**src/rtl/dtm_pipe_mac.sv**
```systemverilog
// Pipelined signed radix-4 Booth multiplier (exact or column-truncated) with running accumulator.
// Latency: PIPE_STAGES cycles from input transfer to out_valid; one transfer per cycle when unstalled.
// Backpressure: global stall when the last stage holds data and out_ready is low; in_ready = !v[last] | out_ready.
module dtm_pipe_mac #(
    parameter int BITWIDTH    = 8,
    parameter int TRUNC_COLS  = BITWIDTH,
    parameter int PIPE_STAGES = 2,
    parameter int ACC_WIDTH   = 2*BITWIDTH,
    parameter int TAG_WIDTH   = 4
) (
    input  logic                 clk,
    input  logic                 rst_n,
    input  logic                 in_valid,
    output logic                 in_ready,
    input  logic [BITWIDTH-1:0]  in_a,
    input  logic [BITWIDTH-1:0]  in_b,
    input  logic                 in_approx,
    input  logic                 in_acc_first,
    input  logic [TAG_WIDTH-1:0] in_tag,
    output logic                 out_valid,
    input  logic                 out_ready,
    output logic [BITWIDTH-1:0]  out_r,
    output logic [ACC_WIDTH-1:0] out_acc,
    output logic [TAG_WIDTH-1:0] out_tag
);

    localparam int PW    = 2*BITWIDTH;
    localparam int NROWS = BITWIDTH/2;
    localparam int LAST  = PIPE_STAGES-1;

    // Columns kept in approximate mode; exact mode keeps every column so the
    // same Booth array serves both modes (TRUNC_COLS = 0 is then exact by construction).
    localparam logic [PW-1:0] KEEP_APPROX = {PW{1'b1}} << TRUNC_COLS;

    // Per-transaction payload that travels down the pipe.
    typedef struct packed {
        logic [BITWIDTH-1:0]  r;
        logic                 first;
        logic [TAG_WIDTH-1:0] tag;
    } stage_t;

    logic [PW-1:0]         a_ext;
    logic [BITWIDTH:0]     b_pad;
    logic [PW-1:0]         keep;
    logic [PW-1:0]         sum_d;
    logic [PW-1:0]         mag;
    logic [PW-1:0]         row;
    logic [PW-1:0]         corr;
    logic [2:0]            trip;
    logic                  neg;

    stage_t                stage_d;
    stage_t                d_q [PIPE_STAGES];
    logic [PIPE_STAGES-1:0] v_q;
    logic [ACC_WIDTH-1:0]  acc_q;
    logic [ACC_WIDTH-1:0]  acc_base;
    logic [ACC_WIDTH-1:0]  acc_d;
    logic                  stall;

    assign a_ext = {{BITWIDTH{in_a[BITWIDTH-1]}}, in_a};
    assign b_pad = {in_b, 1'b0};
    assign keep  = in_approx ? KEEP_APPROX : {PW{1'b1}};

    // Booth radix-4 rows: negative digits use one's complement plus a +1 bit in the row's LSB column;
    // both the row bits and the correction bit are masked by the kept-column set before summing.
    always_comb begin
        sum_d = '0;
        mag   = '0;
        row   = '0;
        corr  = '0;
        trip  = '0;
        neg   = 1'b0;
        for (int i = 0; i < NROWS; i++) begin
            trip = b_pad[2*i +: 3];
            case (trip)
                3'b001, 3'b010: begin mag = a_ext;      neg = 1'b0; end
                3'b011:         begin mag = a_ext << 1; neg = 1'b0; end
                3'b100:         begin mag = a_ext << 1; neg = 1'b1; end
                3'b101, 3'b110: begin mag = a_ext;      neg = 1'b1; end
                default:        begin mag = '0;         neg = 1'b0; end
            endcase
            row   = (neg ? ~mag : mag) << (2*i);
            corr  = {{(PW-1){1'b0}}, neg} << (2*i);
            sum_d = sum_d + (row & keep) + (corr & keep);
        end
    end

    assign stage_d.r     = sum_d[PW-1:BITWIDTH];
    assign stage_d.first = in_acc_first;
    assign stage_d.tag   = in_tag;

    assign stall    = v_q[LAST] & ~out_ready;
    assign in_ready = ~stall;

    // Pipe registers: whole pipe advances together unless the output is blocked.
    always_ff @(posedge clk or negedge rst_n) begin
        if (!rst_n) begin
            v_q <= '0;
            for (int k = 0; k < PIPE_STAGES; k++) begin
                d_q[k] <= '0;
            end
        end else if (!stall) begin
            v_q[0] <= in_valid;
            if (in_valid) begin
                d_q[0] <= stage_d;
            end
            for (int k = 1; k < PIPE_STAGES; k++) begin
                v_q[k] <= v_q[k-1];
                if (v_q[k-1]) begin
                    d_q[k] <= d_q[k-1];
                end
            end
        end
    end

    // Accumulator view of the head transaction; committed only when it transfers out.
    assign acc_base = d_q[LAST].first ? '0 : acc_q;
    assign acc_d    = acc_base + {{(ACC_WIDTH-BITWIDTH){d_q[LAST].r[BITWIDTH-1]}}, d_q[LAST].r};

    // Accumulator register, wraps modulo 2^ACC_WIDTH.
    always_ff @(posedge clk or negedge rst_n) begin
        if (!rst_n) begin
            acc_q <= '0;
        end else if (v_q[LAST] && out_ready) begin
            acc_q <= acc_d;
        end
    end

    assign out_valid = v_q[LAST];
    assign out_r     = d_q[LAST].r;
    assign out_tag   = d_q[LAST].tag;
    assign out_acc   = acc_d;

endmodule
```
**config.mk**
```make
export PLATFORM = asap7
export DESIGN_NAME = dtm_pipe_mac
export DESIGN_NICKNAME = d
export VERILOG_FILES = /design/src/rtl/dtm_pipe_mac.sv
export SDC_FILE = /design/constraint.sdc
export NUM_CORES = 1
export LEC_CHECK = 0
export BUFFER_PORTS_ARGS = -buffer_cell BUFx2_ASAP7_75t_R
export CAP_MARGIN = 20
export CORE_MARGIN = 0.75
export CORE_UTILIZATION = 45
export CORNER = TC
export DETAILED_ROUTE_END_ITERATION = 8
export GPL_TIMING_DRIVEN = 0
export PLACE_DENSITY_LB_ADDON = 0.3
export SYNTH_ARGS = -nofsm -noshare
export SYNTH_HDL_FRONTEND = slang
export SYNTH_SLANG_ARGS = --single-unit
```
**constraint.sdc**
```tcl
# times in ps, capacitances in fF
create_clock -name clk -period 1060 [get_ports clk]
set_input_delay 212 -clock clk [delete_from_list [all_inputs] [get_ports clk]]
set_output_delay 212 -clock clk [all_outputs]
set_load 1 [all_outputs]
```
**asap7_excerpts/config.mk**
```make
# Some lines of asap7/config.mk
# The design's config.mk overrides what is set with ?=.
export DONT_USE_CELLS          = *x1p*_ASAP7* *xp*_ASAP7*
export DONT_USE_CELLS          += SDF* ICG*
export IO_PLACER_H             ?= M4
export IO_PLACER_V             ?= M5
export PLACE_DENSITY ?= 0.60
export MIN_ROUTING_LAYER       ?= M2
export MIN_CLK_ROUTING_LAYER   ?= M4
export MAX_ROUTING_LAYER       ?= M7
```
**asap7_excerpts/tech.lef**
```lef
# Some lines of asap7/lef/asap7_tech_1x_201209.lef
LAYER M2
  TYPE ROUTING ;
  DIRECTION HORIZONTAL ;
  WIDTH 0.018 ;
  PITCH 0.045 0.036 ;
END M2
LAYER M3
  TYPE ROUTING ;
  DIRECTION VERTICAL ;
  PITCH 0.036 ;
  WIDTH 0.018 ;
END M3
LAYER M4
  TYPE ROUTING ;
  DIRECTION HORIZONTAL ;
  PITCH 0.048 ;
  WIDTH 0.024 ;
END M4
LAYER M5
  TYPE ROUTING ;
  DIRECTION VERTICAL ;
  PITCH 0.048 ;
  WIDTH 0.024 ;
END M5
LAYER M6
  TYPE ROUTING ;
  DIRECTION HORIZONTAL ;
  PITCH 0.064 ;
  WIDTH 0.032 ;
END M6
LAYER M7
  TYPE ROUTING ;
  DIRECTION VERTICAL ;
  PITCH 0.064 ;
  WIDTH 0.032 ;
  TYPE ROUTING ;
  DIRECTION VERTICAL ;
END M7
# Some lines of asap7/lef/asap7sc7p5t_28_R_1x_220121a.lef
SITE asap7sc7p5t
  CLASS CORE ;
  SIZE 0.054 BY 0.270 ;
END asap7sc7p5t
```
**asap7_excerpts/setRC.tcl**
```tcl
# Some lines of asap7/setRC.tcl
# Resistance in kohm and capacitance in fF, per um of wire. Final timing uses extracted values instead.
set_layer_rc -layer M2 -resistance 4.62311E-02 -capacitance 1.84542E-01
set_layer_rc -layer M3 -resistance 3.63251E-02 -capacitance 1.53955E-01
set_layer_rc -layer M4 -resistance 2.03083E-02 -capacitance 1.89434E-01
set_layer_rc -layer M5 -resistance 1.93005E-02 -capacitance 1.71593E-01
set_layer_rc -layer M6 -resistance 1.18619E-02 -capacitance 1.76146E-01
set_layer_rc -layer M7 -resistance 1.25311E-02 -capacitance 1.47030E-01
set_wire_rc -signal -resistance 3.23151E-02 -capacitance 1.73323E-01
set_wire_rc -clock -resistance 5.13971E-02 -capacitance 1.44549E-01
```
**asap7_excerpts/cells.lib**
```liberty
/* Parts of the Liberty data used for synthesis and timing (excerpt, values as in the source).
   Cells: for some kinds of gate, the type with the most total area after synthesis of the first
   run. It also covers part of the worst setup path after layout of the first run. Delay tables are
   given for some arcs of that path, cut to the rows and columns near its slews and loads. Where
   several tables fit an arc's edges, the slowest sets its delay; tables that set no delay on this
   path are left out. Further tables are examples, with their first few index points only. Units and
   nominal conditions, the same in each file, are given once. Everything else is left out. */
/* asap7/lib/NLDM/asap7sc7p5t_AO_RVT_TT_nldm_211120.lib.gz */
library (asap7sc7p5t_AO_RVT_TT_nldm_211120) {
  delay_model : table_lookup;
  capacitive_load_unit (1,ff);
  leakage_power_unit : "1pW";
  time_unit : "1ps";
  voltage_unit : "1V";
  nom_temperature : 25;
  nom_voltage : 0.7;
  operating_conditions (PVT_0P7V_25C) {
    process : 1;
    temperature : 25;
    voltage : 0.7;
  }
  lu_table_template (delay_template_7x7_x1) {
    variable_1 : input_net_transition;
    variable_2 : total_output_net_capacitance;
  }
  cell (AO21x1_ASAP7_75t_R) {
    area : 0.08748;
    leakage_power () {
      value : 121.333;
    }
    pin (Y) {
      direction : output;
      function : "(A1 * A2) + (B)";
    }
    pin (A1) {
      direction : input;
      capacitance : 0.556025;
    }
    pin (A2) {
      direction : input;
      capacitance : 0.57002;
    }
    pin (B) {
      direction : input;
      capacitance : 0.570737;
    }
  }
  cell (AO32x1_ASAP7_75t_R) {
    area : 0.11664;
    pin (Y) {
      direction : output;
      function : "(A1 * A2 * A3) + (B1 * B2)";
      timing () {
        related_pin : "B2";
        timing_sense : positive_unate;
        timing_type : combinational;
        when : "(A1 * A2 * !A3 * B1)";
        cell_fall (delay_template_7x7_x1) {
          index_1 ("20, 40");
          index_2 ("0.72, 1.44");
          values ( \
            "33.2229, 36.674", \
            "39.9461, 43.3726" \
          );
        }
      }
    }
    pin (A1) {
      direction : input;
      capacitance : 0.502399;
    }
    pin (A2) {
      direction : input;
      capacitance : 0.416872;
    }
    pin (A3) {
      direction : input;
      capacitance : 0.465327;
    }
    pin (B1) {
      direction : input;
      capacitance : 0.443051;
    }
    pin (B2) {
      direction : input;
      capacitance : 0.401133;
    }
  }
}
/* asap7/lib/NLDM/asap7sc7p5t_INVBUF_RVT_TT_nldm_220122.lib.gz */
library (asap7sc7p5t_INVBUF_RVT_TT_nldm_211120) {
  lu_table_template (delay_template_7x7_x1) {
    variable_1 : input_net_transition;
    variable_2 : total_output_net_capacitance;
  }
  cell (BUFx2_ASAP7_75t_R) {
    area : 0.0729;
    pin (Y) {
      direction : output;
      function : "A";
      timing () {
        related_pin : "A";
        timing_sense : positive_unate;
        timing_type : combinational;
        cell_fall (delay_template_7x7_x1) {
          index_1 ("10, 20, 40");
          index_2 ("1.44, 2.88, 5.76, 11.52");
          values ( \
            "20.1543, 23.2247, 28.4881, 38.1668", \
            "23.8343, 26.8191, 32.0155, 41.7962", \
            "30.2713, 33.4216, 38.7057, 48.4234" \
          );
        }
      }
    }
    pin (A) {
      direction : input;
      capacitance : 0.534279;
    }
  }
  cell (INVx1_ASAP7_75t_R) {
    area : 0.04374;
    pin (Y) {
      direction : output;
      function : "!A";
      timing () {
        related_pin : "A";
        timing_sense : negative_unate;
        timing_type : combinational;
        cell_rise (delay_template_7x7_x1) {
          index_1 ("10, 20, 40, 80");
          index_2 ("2.88, 5.76");
          values ( \
            "17.3129, 28.738", \
            "21.1646, 32.4575", \
            "28.2361, 39.9619", \
            "38.7407, 54.3196" \
          );
        }
      }
    }
    pin (A) {
      direction : input;
      capacitance : 0.619928;
    }
  }
}
/* asap7/lib/NLDM/asap7sc7p5t_OA_RVT_TT_nldm_211120.lib.gz */
library (asap7sc7p5t_OA_RVT_TT_nldm_211120) {
  lu_table_template (delay_template_7x7_x1) {
    variable_1 : input_net_transition;
    variable_2 : total_output_net_capacitance;
  }
  cell (OA21x2_ASAP7_75t_R) {
    area : 0.10206;
    leakage_power () {
      value : 177.822;
    }
    pin (Y) {
      direction : output;
      function : "(A1 * B) + (A2 * B)";
      timing () {
        related_pin : "A1";
        timing_sense : positive_unate;
        timing_type : combinational;
        cell_fall (delay_template_7x7_x1) {
          index_1 ("5, 10, 20");
          index_2 ("1.44, 2.88, 5.76");
          values ( \
            "23.8591, 27.3456, 33.0815", \
            "25.1168, 28.5936, 34.3381", \
            "27.6404, 31.1131, 36.8611" \
          );
        }
      }
    }
    pin (A1) {
      direction : input;
      capacitance : 0.554684;
    }
    pin (A2) {
      direction : input;
      capacitance : 0.584891;
    }
    pin (B) {
      direction : input;
      capacitance : 0.572654;
    }
  }
}
/* asap7/lib/NLDM/asap7sc7p5t_SEQ_RVT_TT_nldm_220123.lib */
library (asap7sc7p5t_SEQ_RVT_TT_nldm_220123) {
  lu_table_template (delay_template_7x7) {
    variable_1 : input_net_transition;
    variable_2 : total_output_net_capacitance;
  }
  power_lut_template (passive_power_template_7x1) {
    variable_1 : input_transition_time;
  }
  cell (DFFASRHQNx1_ASAP7_75t_R) {
    area : 0.37908;
    leakage_power () {
      value : 288.555;
    }
    pin (QN) {
      direction : output;
      function : "IQN";
      timing () {
        related_pin : "CLK";
        timing_sense : non_unate;
        timing_type : rising_edge;
        cell_rise (delay_template_7x7) {
          index_1 ("20, 40, 80");
          index_2 ("1.44, 2.88, 5.76, 11.52");
          values ( \
            "61.5683, 70.0939, 84.197, 108.496", \
            "67.1315, 75.668, 89.7751, 114.05", \
            "75.034, 83.5705, 97.6775, 121.97" \
          );
        }
      }
    }
    pin (CLK) {
      direction : input;
      capacitance : 0.462899;
      internal_power () {
        when : "(!D * !RESETN * !SETN * !QN)";
        rise_power (passive_power_template_7x1) {
          index_1 ("5, 10");
          values ( \
            "0.267014, 0.264108" \
          );
        }
      }
    }
    pin (D) {
      direction : input;
      capacitance : 0.561679;
    }
    pin (RESETN) {
      direction : input;
      capacitance : 0.73979;
    }
    pin (SETN) {
      direction : input;
      capacitance : 1.07945;
    }
    ff (IQN,IQNN) {
      clear : "!SETN";
      clocked_on : "CLK";
      next_state : "!D";
      preset : "!RESETN";
    }
  }
}
/* asap7/lib/NLDM/asap7sc7p5t_SIMPLE_RVT_TT_nldm_211120.lib.gz */
library (asap7sc7p5t_SIMPLE_RVT_TT_nldm_211120) {
  lu_table_template (delay_template_7x7_x1) {
    variable_1 : input_net_transition;
    variable_2 : total_output_net_capacitance;
  }
  power_lut_template (power_template_7x7_x1) {
    variable_1 : input_transition_time;
    variable_2 : total_output_net_capacitance;
  }
  cell (AND2x2_ASAP7_75t_R) {
    area : 0.08748;
    leakage_power () {
      value : 149.786;
    }
    pin (Y) {
      direction : output;
      function : "(A * B)";
    }
    pin (A) {
      direction : input;
      capacitance : 0.483326;
    }
    pin (B) {
      direction : input;
      capacitance : 0.526322;
    }
  }
  cell (FAx1_ASAP7_75t_R) {
    area : 0.20412;
    pin (CON) {
      direction : output;
      function : "(!A * !B) + (!A * !CI) + (!B * !CI)";
      timing () {
        related_pin : "B";
        timing_sense : negative_unate;
        timing_type : combinational;
        when : "(!A * CI)";
        cell_rise (delay_template_7x7_x1) {
          index_1 ("10, 20, 40, 80");
          index_2 ("1.44, 2.88");
          values ( \
            "27.8644, 39.2851", \
            "31.0582, 42.4856", \
            "37.3889, 48.8179", \
            "48.7859, 62.1696" \
          );
        }
      }
    }
    pin (SN) {
      direction : output;
      function : "(A * B * !CI) + (A * !B * CI) + (!A * B * CI) + (!A * !B * !CI)";
    }
    pin (A) {
      direction : input;
      capacitance : 1.82696;
    }
    pin (B) {
      direction : input;
      capacitance : 1.99671;
    }
    pin (CI) {
      direction : input;
      capacitance : 1.49446;
    }
  }
  cell (OR3x1_ASAP7_75t_R) {
    area : 0.08748;
    pin (Y) {
      direction : output;
      function : "(A) + (B) + (C)";
      timing () {
        related_pin : "A";
        timing_sense : positive_unate;
        timing_type : combinational;
        cell_fall (delay_template_7x7_x1) {
          index_1 ("20, 40");
          index_2 ("1.44, 2.88");
          values ( \
            "33.2429, 39.1567", \
            "38.7962, 44.7739" \
          );
        }
      }
    }
    pin (A) {
      direction : input;
      capacitance : 0.591509;
    }
    pin (B) {
      direction : input;
      capacitance : 0.553062;
    }
    pin (C) {
      direction : input;
      capacitance : 0.553348;
    }
  }
  cell (XNOR2x2_ASAP7_75t_R) {
    area : 0.16038;
    leakage_power () {
      value : 236.537;
    }
    pin (Y) {
      direction : output;
      function : "(A * B) + (!A * !B)";
      internal_power () {
        related_pin : "B";
        when : "!A";
        rise_power (power_template_7x7_x1) {
          index_1 ("5, 10");
          index_2 ("1.44, 2.88");
          values ( \
            "0.489691, 0.497529", \
            "0.485732, 0.493245" \
          );
        }
      }
    }
    pin (A) {
      direction : input;
      capacitance : 0.972655;
    }
    pin (B) {
      direction : input;
      capacitance : 0.940348;
    }
  }
}
```
# == After elaboration in Yosys (flattened, before gate mapping) ==
# Index checks and enable logic that the tools add are counted.
# op_classes
n_reduce_logical,14
addsub,8
bitwise,15
n_eq_ne,21
n_mux,14
# op_table
cell,count
$add 16x16->16,8
$and 16x16->16,4
$mux 16,2
$pmux 16 s2,1
$pmux 14 s2,1
$eq 3x3->1 const B,9
$pmux 12 s2,1
$pmux 10 s2,1
$eq 3x2->1 const B,6
$and 1x16->16,1
$and 3x16->16,1
$and 5x16->16,1
$and 7x16->16,1
$not 16->16,1
$mux 14,1
$not 14->14,1
$mux 12,1
$not 12->12,1
$reduce_or 4->1,3
$mux 10,1
$not 10->10,1
$reduce_or 2->1,5
$eq 3x1->1 const B,3
$reduce_or 3->1,3
8 further kinds,14
# totals
out_inout_bits,30
inputBits,26
register_bits,44
word_cells,80

# == Depth between registers and ports, before layout ==
# Gate-level depths: netlist of the first run.
# depth
depth_word,13
mapped_depth,23
mapped_depth_nobuf,22

# == Worst setup path before layout of the first run ==
# Ideal clock, no wire load.
# synth_timing
kind,reg-to-output
startpoint,register d_q[4] in the netlist's numbering
endpoint,output port out_acc[14]
t_arrival_ps,676.5
path_stages_with_launch,24
slack_ps,171.5
path_buffers,1
t_required_ps,848.0
path_cell_list,DFFASRHQNx1 INVx1 BUFx2 OR3x1 FAx1 FAx1 INVx1 OA211x2 AOI21x1 OA21x2 INVx1 FAx1 OA21x2 OA22x2 OA21x2 OA21x2 OA22x2 OA21x2 OAI22x1 INVx1 AO32x1 AO32x1 AOI21x1 INVx1
# synth_via
elab_chain_cells,2
# synth_rtl
element,line,source
from (decl),53,stage_t d_q [PIPE_STAGES];
"from (signal, indexed assignment)",110,d_q[k] <= d_q[k-1];
$mux 16,117,assign acc_base = d_q[LAST].first ? '0 : acc_q;
$add 16x16->16,118,"assign acc_d = acc_base + {{(ACC_WIDTH-BITWIDTH){d_q[LAST].r[BITWIDTH-1]}}, d_q[LAST].r};"
to (decl),23,"output logic [ACC_WIDTH-1:0] out_acc,"
# No other way between the ends.

# == Worst setup path after layout of the first run ==
# Ends and elaborated chain as after synthesis.

# == Use of the excerpt's cells after synthesis of the first run ==
# synth_cells_by_type
cell,count,area_um2
DFFASRHQNx1,44,16.680
XNOR2x2,45,7.217
AO21x1,57,4.986
OA21x2,43,4.389
AND2x2,43,3.762
BUFx2,42,3.062
FAx1,14,2.858
INVx1,59,2.581
OR3x1,27,2.362
AO32x1,9,1.050
other types (30),259,31.537
total,642,80.482

# == Worst setup path after layout of the first run, arc by arc ==
# Extracted parasitics: loads include the wires, and delays are computed at the effective capacitance, not at the whole load.
# layout_launch
kind,reg-to-output
launch_clock_arrival_ps,57.7
# layout_path_arcs
cell,pins,edges,input_wire_delay_ps,in_slew_ps,fanout,load_cap_fF,cell_delay_ps
DFFASRHQNx1,CLK->QN,rise->rise,0.0,27.6,5,3.85,76.8
INVx1,A->Y,rise->fall,0.4,48.8,5,3.25,27.8
BUFx2,A->Y,fall->fall,0.1,33.0,10,8.93,40.9
OR3x1,A->Y,fall->fall,0.8,37.3,2,2.58,42.7
FAx1,B->CON,fall->rise,0.2,25.2,1,1.60,33.9
FAx1,CI->CON,rise->fall,0.1,49.2,2,2.01,35.3
INVx1,A->Y,fall->rise,0.2,43.8,3,2.91,29.3
OA211x2,A2->Y,rise->rise,0.2,35.2,1,1.18,33.5
AOI21x1,B->Y,rise->fall,0.1,13.4,1,0.74,9.2
OA21x2,A2->Y,fall->fall,0.1,16.4,2,1.70,27.7
INVx1,A->Y,fall->rise,0.2,12.5,3,3.77,21.6
FAx1,CI->CON,rise->fall,0.3,37.0,4,3.57,41.1
OA21x2,A2->Y,fall->fall,0.3,59.0,1,0.59,36.3
OA22x2,B1->Y,fall->fall,0.0,10.0,2,1.63,27.8
OA21x2,A2->Y,fall->fall,0.2,13.1,2,1.83,27.0
OA21x2,A1->Y,fall->fall,0.2,13.1,1,0.65,24.0
OA22x2,B1->Y,fall->fall,0.1,8.6,3,3.40,31.6
OA21x2,A1->Y,fall->fall,0.3,19.3,1,1.10,26.6
OAI22x1,B1->Y,fall->rise,0.1,10.0,4,3.28,23.4
INVx1,A->Y,rise->fall,0.4,44.1,3,1.67,19.5
AO32x1,B2->Y,fall->fall,0.1,22.0,1,0.50,32.8
AO32x1,B1->Y,fall->fall,0.0,10.3,1,1.27,32.3
AOI21x1,B->Y,fall->rise,0.1,15.6,2,2.14,19.2
INVx1,A->Y,rise->fall,0.1,28.3,1,0.77,11.6
BUFx2,A->Y,fall->fall,0.1,12.2,1,1.27,20.6
# layout_path_end
t_arrival_ps,814.9
t_required_ps,848.0
slack_ps,33.1

==> metrics.txt, run 1 <==
outcome=finished clean; Fmax=973.8 MHz; H-Tree Depth=2; CP Launch Type=flip-flop; Crit-path slowest cell=DFFASRHQNx1; hpwl dp=1229 µm; Pwr Density=5585 nW/µm²; worst-case clock buffer depth=2; footprint of the multi-input gates=57.42 µm²; Die ar.=221.2 µm²; first-pass GRT wire length=2576 µm; number of global-route vias before repair=5524; Final Hold Fails=0; # resized after CTS=0; antenna viol nets, final=0; Worst setup EP type=output pin; Final Non-Filler Cells=838; DRC=0; top_reg_cell synth=DFFASRHQNx1; clock-pin slew on the worst setup and hold paths=28 ps; setup ws final=33.13 ps; WP data required=848 ps; Ant. Diodes=0; CP top delay family=compound AO/OA/AOI/OAI gates; layout cell share with drive strength beyond 1=44.59%; HP Class=reg -> reg; Post-CTS Setup Bufs=0; Buffers on Ports=47; Setup WS pre-CTS=106.8 ps; Peak supply drop=1747 µV; Setup-failing EPs final=0; Die H=14.87 µm; TritonCTS Sinks=44; core area=176.5 µm²; cts hold-fix bufs=0; Mean Syn Cell Area=0.1254 µm²; root buf cell=BUFx4; Congestion Overflow GR=0; Initial Util=45.61%; WP data arrival=815 ps; Tmin final=1027 ps; worst skew pair latency=59 ps; max_cap viols=0; Yosys warning count=1; floorplan row count=49; IO Pins=56; Max stage delay on crit path=77 ps; Slew Limit Fails=0; GRT Util Overall=8.573%; static leakage=61.86 nW; TritonCTS Buffers=5; final estimated routing congestion in global placement=0.5540; asr flop ratio synth=100.0%; area grow syn2layout=11.12%; crit path kind=reg -> out; placed cells=830; setup TNS=0 ps; post-route clock period utilization=96.87%; register area share after synthesis=20.72%; fillers=945; pin count of the biggest net entering global routing=45; mapped cell area=80.48 µm²; Post-Syn Instances=642; CTS tree=done; vias per cell=7.117; flop and latch count out of synthesis=44; Worst Tran Pin Value=206.8 ps; DRT iter0 DRCs=201; WP buf/inv=7; Setup Skew=3.685 ps; FF/Latch Area=16.68 µm²; library cells used by synthesis=40; RSZ-0062 raised after global routing=no; critical path peak fanout=10; total number of vias=5964; aggregate routed wire length=1548 µm; Max-slew headroom=35.37%; first-pass iteration count of the detailed router=4; Die X-Extent=14.87 µm; Core Util, Final=50.68%; Wirelength per Cell=1.847 µm; CP Cell Sequence=INVx1 -> BUFx2 -> OR3x1 -> FAx1 -> FAx1 -> INVx1 -> OA211x2 -> AOI21x1 -> OA21x2 -> INVx1 -> FAx1 -> OA21x2 -> OA22x2 -> OA21x2 -> OA21x2 -> OA22x2 -> OA21x2 -> OAI22x1 -> INVx1 -> AO32x1 -> AO32x1 -> AOI21x1 -> INVx1 -> BUFx2; final net count=779
cells in the mapped netlist, types with 3 or more instances:
cell         number  area (µm²)
BUFx3             4      0.3499
BUFx2            42       3.062
AO31x2           10       2.333
MAJx2            11       1.443
XNOR2x2          45       7.217
XOR2x2           35       5.613
AO21x1           57       4.986
AND3x1           25       2.187
INVx1            59       2.581
OA211x2          11       1.283
AOI21x1           7      0.8165
NOR2x1           34       2.974
AND2x2           43       3.762
OR2x2            13       1.137
OR3x1            27       2.362
OA31x2            3      0.6561
OAI22x1           4      0.5832
OA21x2           43       4.389
FAx1             14       2.858
AO211x2           5       1.166
AOI22x1           5      0.7290
OAI21x1          13       1.516
AO32x1            9       1.050
DFFASRHQNx1      44       16.68
OR4x1            10       1.021
AND4x1            5      0.5103
AO221x1          13       1.895
NAND2x1          35       3.062
metrics by stage:
| step | power (mW) | area [µm²] | hold slack (ps) |
|---|---|---|---|
| 2_1_floorplan | 0.4061 | 82.36 | 64.94 |
| 5_1_grt | 0.5206 | 89.43 | 69.34 |
| 3_3_place_gp | 0.4681 | 88.65 | 67.77 |
| 3_5_place_dp | 0.4724 | 88.65 | 68.40 |
| 6_report | 0.4995 | 89.43 | 67.86 |
| 4_1_cts | 0.5008 | 89.43 | 67.43 |
cells by family (layout without fill, tap and decap cells):
group           after synthesis  after routing  synth area share, %
buf+inv                     108            163                7.880
other cells                   1             44              0.05435
simple gates                195            195                21.56
fa+ha+maj                    25             25                5.344
flops                        44             44                20.72
xor+xnor                     80             80                15.94
compound gates              189            189                28.50
per-layer routing:
| metal | global-route usage [%] | routed length [µm] |
|---|---|---|
| M7 | 0 | 0 |
| M3 | 18.18 | 777 |
| M5 | 0.9788 | 16 |
| M6 | 0 | 0 |
| M2 | 20.31 | 615 |
| M4 | 1.752 | 138 |
area by class of cell:
class	count	area share, %
plain buffers	48	4.141
clock buffers	5	0.5706
clock inverters	3	0.3097
inverters	60	2.951
multi-input cells	489	64.20
flip-flops and latches	44	18.65
well taps	98	3.195
tie cells	44	2.152
repair buffers	47	3.831
final timing paths:
check / from / to / slack [ps] / cells past startpoint
min reg2reg: v_q[0]$_DFFE_PN0N_ / v_q[0]$_DFFE_PN0N_ / 68 / 1
min: v_q[0]$_DFFE_PN0N_ / v_q[0]$_DFFE_PN0N_ / 68 / 1
max in group asynchronous: rst_n / acc_q[15]$_DFFE_PN0P_ / 828 / 1
max: d_q[4]$_DFFE_PN0P_ / out_acc[14] / 33 / 24
max reg2reg: d_q[4]$_DFFE_PN0P_ / acc_q[14]$_DFFE_PN0P_ / 315 / 23
min in group asynchronous: rst_n / out_tag[1]$_DFFE_PN0P_ / 185 / 1
placed cells by master, fill, tap and decap left out, drive strengths merged, types with 3 or more instances in the layout:
master and instances:
AO211 5, OAI22 4, OR4 11, OR2 13
AO32 9, OA21 43, AOI22 5, XOR2 35
OAI21 13, OA211 11, BUF 100, AND2 43
AO221 14, DFFASRHQN 44, TIEHI 44, NAND2 35
AO31 10, AO21 57, FA 14, AND4 5
MAJ 11, OA31 3, AOI21 7, XNOR2 45
AND3 26, OR3 27, INV 63, NOR2 34
sequential cells by signal, indices dropped and copies added (netlist names):
| register | count |
|---|---|
| d_q | 14 |
| v_q | 2 |
| acc_q | 16 |
| out_tag | 4 |
| out_r | 8 |
power breakdown:
group          switching, mW  internal [mW]
combinational          0.169          0.207
sequential            0.0174         0.0781
clock                 0.0186         0.0101
total                  0.205          0.295
Power figures use the tool's default switching activity.
==> run 2, diff against run 1 <==
--- a/config.mk
+++ b/config.mk
@@ -7,6 +7,7 @@
 export LEC_CHECK = 0
 export BUFFER_PORTS_ARGS = -buffer_cell BUFx2_ASAP7_75t_R
 export CAP_MARGIN = 20
+export CORE_ASPECT_RATIO = 1.25
 export CORE_MARGIN = 0.75
 export CORE_UTILIZATION = 45
 export CORNER = TC
==> metrics.txt, run 2 (synthesis gave the netlist of run 1 again) <==
DRT iter0 DRCs=126 (-37%); WP data arrival=811 ps (-4 ps); worst skew pair latency=59 ps (about the same); layout cell share with drive strength beyond 1=44.59% (unchanged); clock network fraction of design power=5.6% (-0.2 points); pin count of the biggest net entering global routing=45 (unchanged); total number of vias=5894 (-1.2%); Setup Skew=4.001 ps (+0.3153 ps); root buf cell=BUFx4; first-pass iteration count of the detailed router=4 (unchanged); Initial Util=45.41% (-0.20 points); setup TNS=0 ps (unchanged); final net count=779 (unchanged); Seq pwr share=19.1% (about the same); Max-slew headroom=38.90% (+3.5 points); Worst setup EP type=output pin; FF/Latch Area=16.68 µm² (unchanged); critical path peak fanout=10 (unchanged); Peak supply drop=1671 µV (-4.3%); Congestion Overflow GR=0 (unchanged); Die H=16.45 µm (+11%); Die ar.=221.4 µm² (+0.11%); aggregate routed wire length=1547 µm (about the same); fillers=916 (-3.1%); # resized after CTS=0 (unchanged); CTS tree=done; TritonCTS Sinks=44 (unchanged); RSZ-0062 raised after global routing=no; vias per cell=6.934 (-2.6%); core area=177.2 µm² (+0.43%); max reg flops=16 (unchanged); grt M2 use=16.98% (-3.3 points); Buffers on Ports=47 (unchanged); worst-case clock buffer depth=2 (unchanged); NetSw=203.4 µW (-0.62%); Final Hold Fails=0 (unchanged); final estimated routing congestion in global placement=0.5536 (about the same); Fmax=977.4 MHz (+0.37%); Die X-Extent=13.46 µm (-9.5%); outcome=finished clean; H-Tree Depth=2 (unchanged); Ant. Diodes=0 (unchanged); area grow syn2layout=11.56%; first-pass GRT wire length=2550 µm (-1.0%); WP data required=848 ps (about the same); flop2flop setup slack=317 ps (+2 ps); hpwl dp=1273 µm (+3.6%); Pwr Density=5549 nW/µm² (-0.65%); post-route clock period utilization=96.52% (-0.35 points); Crit-path slowest cell=DFFASRHQNx1; Slew Limit Fails=0 (unchanged); cts hold-fix bufs=0 (unchanged); HP Class=reg -> reg; crit path kind=reg -> out; clock-pin slew on the worst setup and hold paths=28 ps (about the same); footprint of the multi-input gates=57.42 µm² (unchanged); IO Pins=56 (unchanged); TritonCTS Buffers=5 (unchanged); Tmin final=1023 ps (-3.740 ps); power consumption=498.2 µW (-0.26%); GRT Max-Usage Layer=M3; commonest non-fill, non-tap cell in the layout=BUFx2; floorplan row count=55 (+12%); number of global-route vias before repair=5687 (+3.0%); Post-CTS Setup Bufs=0 (unchanged); GRT Util Overall=8.749% (+0.18 points); largest register by flop count=acc_q; CP Launch Type=flip-flop; most frequent cells in the layout=BUFx2, INVx1, AO21x1; M4 Usage GRT=1.184% (-0.57 points); max_cap viols=0 (unchanged); switching portion of total power=40.82% (-0.15 points); Max stage delay on crit path=77 ps (about the same); Logic pwr share=75.3% (+0.2 points); Worst Tran Pin Value=195.5 ps (-11.28 ps); CP Cell Sequence=INVx1 -> BUFx2 -> OR3x1 -> FAx1 -> FAx1 -> INVx1 -> OA211x2 -> AOI21x1 -> OA21x2 -> INVx1 -> FAx1 -> OA21x2 -> OA22x2 -> OA21x2 -> OA21x2 -> OA22x2 -> OA21x2 -> OAI22x1 -> INVx1 -> AO32x1 -> AO32x1 -> AOI21x1 -> INVx1 -> BUFx2; antenna viol nets, final=0 (unchanged); Global Route M3 Usage=21.69% (+3.5 points); static leakage=61.86 nW (unchanged); DRC=0 (unchanged); Wirelength per Cell=1.820 µm (-1.5%); Setup-failing EPs final=0 (unchanged); minimum hold slack=66.11 ps (-1.745 ps); Int Pwr=294.8 µW (about the same)
-- run 2: cell counts in the layout (fill, tap and decap cells not counted) --
No cell type changed its count.
-- run 2: path summary, 6_finish.rpt --
path / cells after the start / start / endpoint
max: 24 / d_q[4]$_DFFE_PN0P_ / out_acc[14]
min: 2 / d_q[23]$_DFFE_PN0P_ / out_r[5]$_DFFE_PN0P_
max reg2reg: 23 / d_q[4]$_DFFE_PN0P_ / acc_q[14]$_DFFE_PN0P_
min reg2reg: 2 / d_q[23]$_DFFE_PN0P_ / out_r[5]$_DFFE_PN0P_
max in group asynchronous: 1 / rst_n / acc_q[11]$_DFFE_PN0P_
min in group asynchronous: 1 / rst_n / acc_q[1]$_DFFE_PN0P_
-- run 2: per-layer routing --
metal | part of all wire [%] | wire length [µm] | vias up
M7 | 0 | 0 | -
M6 | 0 | 0 | 0
M5 | 2.3 | 35 | 0
M4 | 5.9 | 91 | 25
M3 | 58 | 896 | 261
M2 | 34 | 523 | 3284
M1 | - | - | 2324
-- run 2: worst max-delay path, delay by kind of cell, from the launching register on --
family                   cells  cell delay, ps
AO/OA/AOI/OAI               13             349
flip-flops                   1              77
adder cells (fa/ha/maj)      3             110
AND/OR/NAND/NOR              1              44
buffers and inverters        7             170
-- run 2: area by class of cell --
class | count | share of cell area, %
well taps | 110 | 3.573
plain buffers | 48 | 4.125
flip-flops and latches | 44 | 18.58
clock buffers | 5 | 0.5684
multi-input cells | 489 | 63.95
inverters | 60 | 2.939
tie cells | 44 | 2.144
repair buffers | 47 | 3.816
clock inverters | 3 | 0.3085
-- run 2: power by group through the flow --
stage / combinational [mW] / clock [mW] / sequential, mW
CTS: 0.377 / 0.0286 / 0.0954
global route: 0.394 / 0.0297 / 0.0969
global placement: 0.371 / 0 / 0.0966
floorplan: 0.311 / 0 / 0.0946
finish: 0.375 / 0.0279 / 0.0952
detailed placement: 0.376 / 0 / 0.0970
-- run 2: metrics by stage --
step,utilization [%],cell area [µm²],setup WS (ps),cells
global placement,50.22,89.00,111.8,842
CTS,50.66,89.78,37.21,850
global route,50.66,89.78,5.311,850
finish,50.66,89.78,36.87,850
floorplan,-,82.36,171.5,685
detailed placement,50.22,89.00,106.1,842
==> run 3, diff against run 2 <==
--- a/config.mk
+++ b/config.mk
@@ -8,7 +8,7 @@
 export BUFFER_PORTS_ARGS = -buffer_cell BUFx2_ASAP7_75t_R
 export CAP_MARGIN = 20
 export CORE_ASPECT_RATIO = 1.25
-export CORE_MARGIN = 0.75
+export CORE_MARGIN = 1.2
 export CORE_UTILIZATION = 45
 export CORNER = TC
 export DETAILED_ROUTE_END_ITERATION = 8
==> metrics.txt, run 3 (synthesis gave the netlist of run 1 again) <==
Crit-path slowest cell=DFFASRHQNx1; crit path kind=reg -> out; Setup Skew=3.206 ps (-0.7949 ps); first-pass iteration count of the detailed router=4 (unchanged); Initial Util=46.46% (+1.1 points); RR Startpoint=d_q[4]$_DFFE_PN0P_; vias per cell=7.080 (+2.1%); CTS tree=done; static leakage=61.76 nW (-0.17%); Setup WS pre-CTS=98.70 ps (-7.385 ps); Tmin final=1037 ps (+13.66 ps); DRT iter0 DRCs=118 (-6.3%); IO Pins=56 (unchanged); worst-case clock buffer depth=2 (unchanged); final net count=779 (unchanged); TritonCTS Sinks=44 (unchanged); M3 routed WL=922 µm (+2.9%); GRT Util Overall=7.710% (-1.0 points); antenna viol nets, final=0 (unchanged); Logic pwr share=75.5% (+0.2 points); aggregate routed wire length=1582 µm (+2.3%); Wirelength per Cell=1.866 µm (+2.5%); Die H=17.35 µm (+5.5%); Congestion Overflow GR=0 (unchanged); Die ar.=249.2 µm² (+13%); total number of vias=6004 (+1.9%); critical path peak fanout=10 (unchanged); Slew Limit Fails=0 (unchanged); CP Launch Type=flip-flop; Worst Tran Pin Value=199.5 ps (+3.933 ps); Final Hold Fails=0 (unchanged); Max-slew headroom=37.67% (-1.2 points); outcome=finished clean; clock-pin slew on the worst setup and hold paths=26 ps (about the same); first-pass GRT wire length=2610 µm (+2.4%); switching portion of total power=40.94% (+0.12 points); post-route clock period utilization=97.81% (+1.3 points); M2 wire length=547 µm (+4.6%); Setup-failing EPs final=0 (unchanged); WP data arrival=825 ps (+14 ps); area grow syn2layout=11.41%; clock network fraction of design power=5.3% (-0.3 points); cts hold-fix bufs=0 (unchanged); core area=173.2 µm² (-2.3%); max reg flops=16 (unchanged); M4 WL post-DR=81 µm (-11%); Max stage delay on crit path=76 ps (about the same); most frequent cells in the layout=BUFx2, INVx1, AO21x1; RSZ-0062 raised after global routing=no; Seq pwr share=19.1% (about the same); Peak supply drop=1465 µV (-12%); final estimated routing congestion in global placement=0.5156 (-6.9%); crit path from=d_q[4]$_DFFE_PN0P_; hpwl dp=1302 µm (+2.2%); Int Pwr=294.5 µW (about the same); TritonCTS Buffers=5 (unchanged); worst skew pair latency=58 ps (about the same); # resized after CTS=0 (unchanged); WP data required=848 ps (about the same); number of global-route vias before repair=5596 (-1.6%); DRC=0 (unchanged); Ant. Diodes=0 (unchanged); pin count of the biggest net entering global routing=45 (unchanged); floorplan row count=54 (-1.8%); Hold Startpoint=d_q[23]$_DFFE_PN0P_; setup TNS=0 ps (unchanged); HP Class=reg -> reg; Pwr Density=5562 nW/µm² (+0.24%); max_cap viols=0 (unchanged); root buf cell=BUFx4; largest register by flop count=acc_q; CP Cell Sequence=INVx1 -> BUFx2 -> OR3x1 -> FAx1 -> FAx1 -> INVx1 -> OA211x2 -> AOI21x1 -> OA21x2 -> INVx1 -> FAx1 -> OA21x2 -> OA22x2 -> OA21x2 -> OA21x2 -> OA22x2 -> OA21x2 -> OAI22x1 -> INVx1 -> AO32x1 -> AO32x1 -> AOI21x1 -> INVx1 -> BUFx2; Post-CTS Setup Bufs=0 (unchanged); Fmax=964.5 MHz (-1.3%); Worst setup EP type=output pin; commonest non-fill, non-tap cell in the layout=BUFx2; layout cell share with drive strength beyond 1=44.59% (unchanged); Die X-Extent=14.36 µm (+6.7%); NetSw=204.2 µW (+0.40%); H-Tree Depth=2 (unchanged); setup ws final=23.21 ps (-13.66 ps); Buffers on Ports=47 (unchanged)
run 3: layer usage:
metal | GRT usage (%) | share of wire [%] | vias up
M1 | - | - | 2324
M2 | 15.13 | 35 | 3395
M3 | 18.92 | 58 | 256
M4 | 1.049 | 5.1 | 29
M5 | 1.606 | 1.9 | 0
M6 | 0 | 0 | 0
M7 | 0 | 0 | -
run 3: stage by stage:
stage	instance area [µm²]	std cells	utilization, %	power, mW	hold slack (ps)
after floorplan	82.36	685	-	0.4061	64.94
after global placement	88.94	840	51.35	0.4683	67.29
after detailed placement	88.94	840	51.35	0.4740	68.48
after CTS	89.67	848	51.77	0.5008	67.59
after global routing	89.67	848	51.77	0.5198	69.85
final	89.67	848	51.77	0.4987	66.66
run 3: worst max-delay path: cells and delay by family (launching register included):
kind                       cells  cell delay (ps)
adders and majority gates      3              113
DFF                            1               76
buffers and inverters          7              171
and+or+nand+nor                1               44
AOI/OAI and AO/OA             13              357
run 3: final cells by class:
cell class	count	area [µm²]
fillers	937	83.54
multi-input cells	489	57.42
flip-flops and latches	44	16.68
plain buffers	48	3.703
repair buffers	47	3.426
well taps	108	3.149
inverters	60	2.639
tie cells	44	1.925
clock buffers	5	0.5103
clock inverters	3	0.2187
run 3: worst paths after layout:
check                      slack, ps  cells after the start                    end
max                               23                     24            out_acc[14]
min                               67                      2   out_r[5]$_DFFE_PN0P_
max reg2reg                      305                     23  acc_q[14]$_DFFE_PN0P_
min reg2reg                       67                      2   out_r[5]$_DFFE_PN0P_
max in group asynchronous        831                      1  acc_q[14]$_DFFE_PN0P_
min in group asynchronous        187                      1   acc_q[1]$_DFFE_PN0P_
run 3: power by group through the flow:
stage	Sequential [mW]	Combinational, mW	Clock (mW)
2_1_floorplan	0.0946	0.311	0
3_3_place_gp	0.0966	0.372	0
3_5_place_dp	0.0971	0.377	0
4_1_cts	0.0955	0.378	0.0269
5_1_grt	0.0969	0.395	0.0283
6_report	0.0954	0.377	0.0266
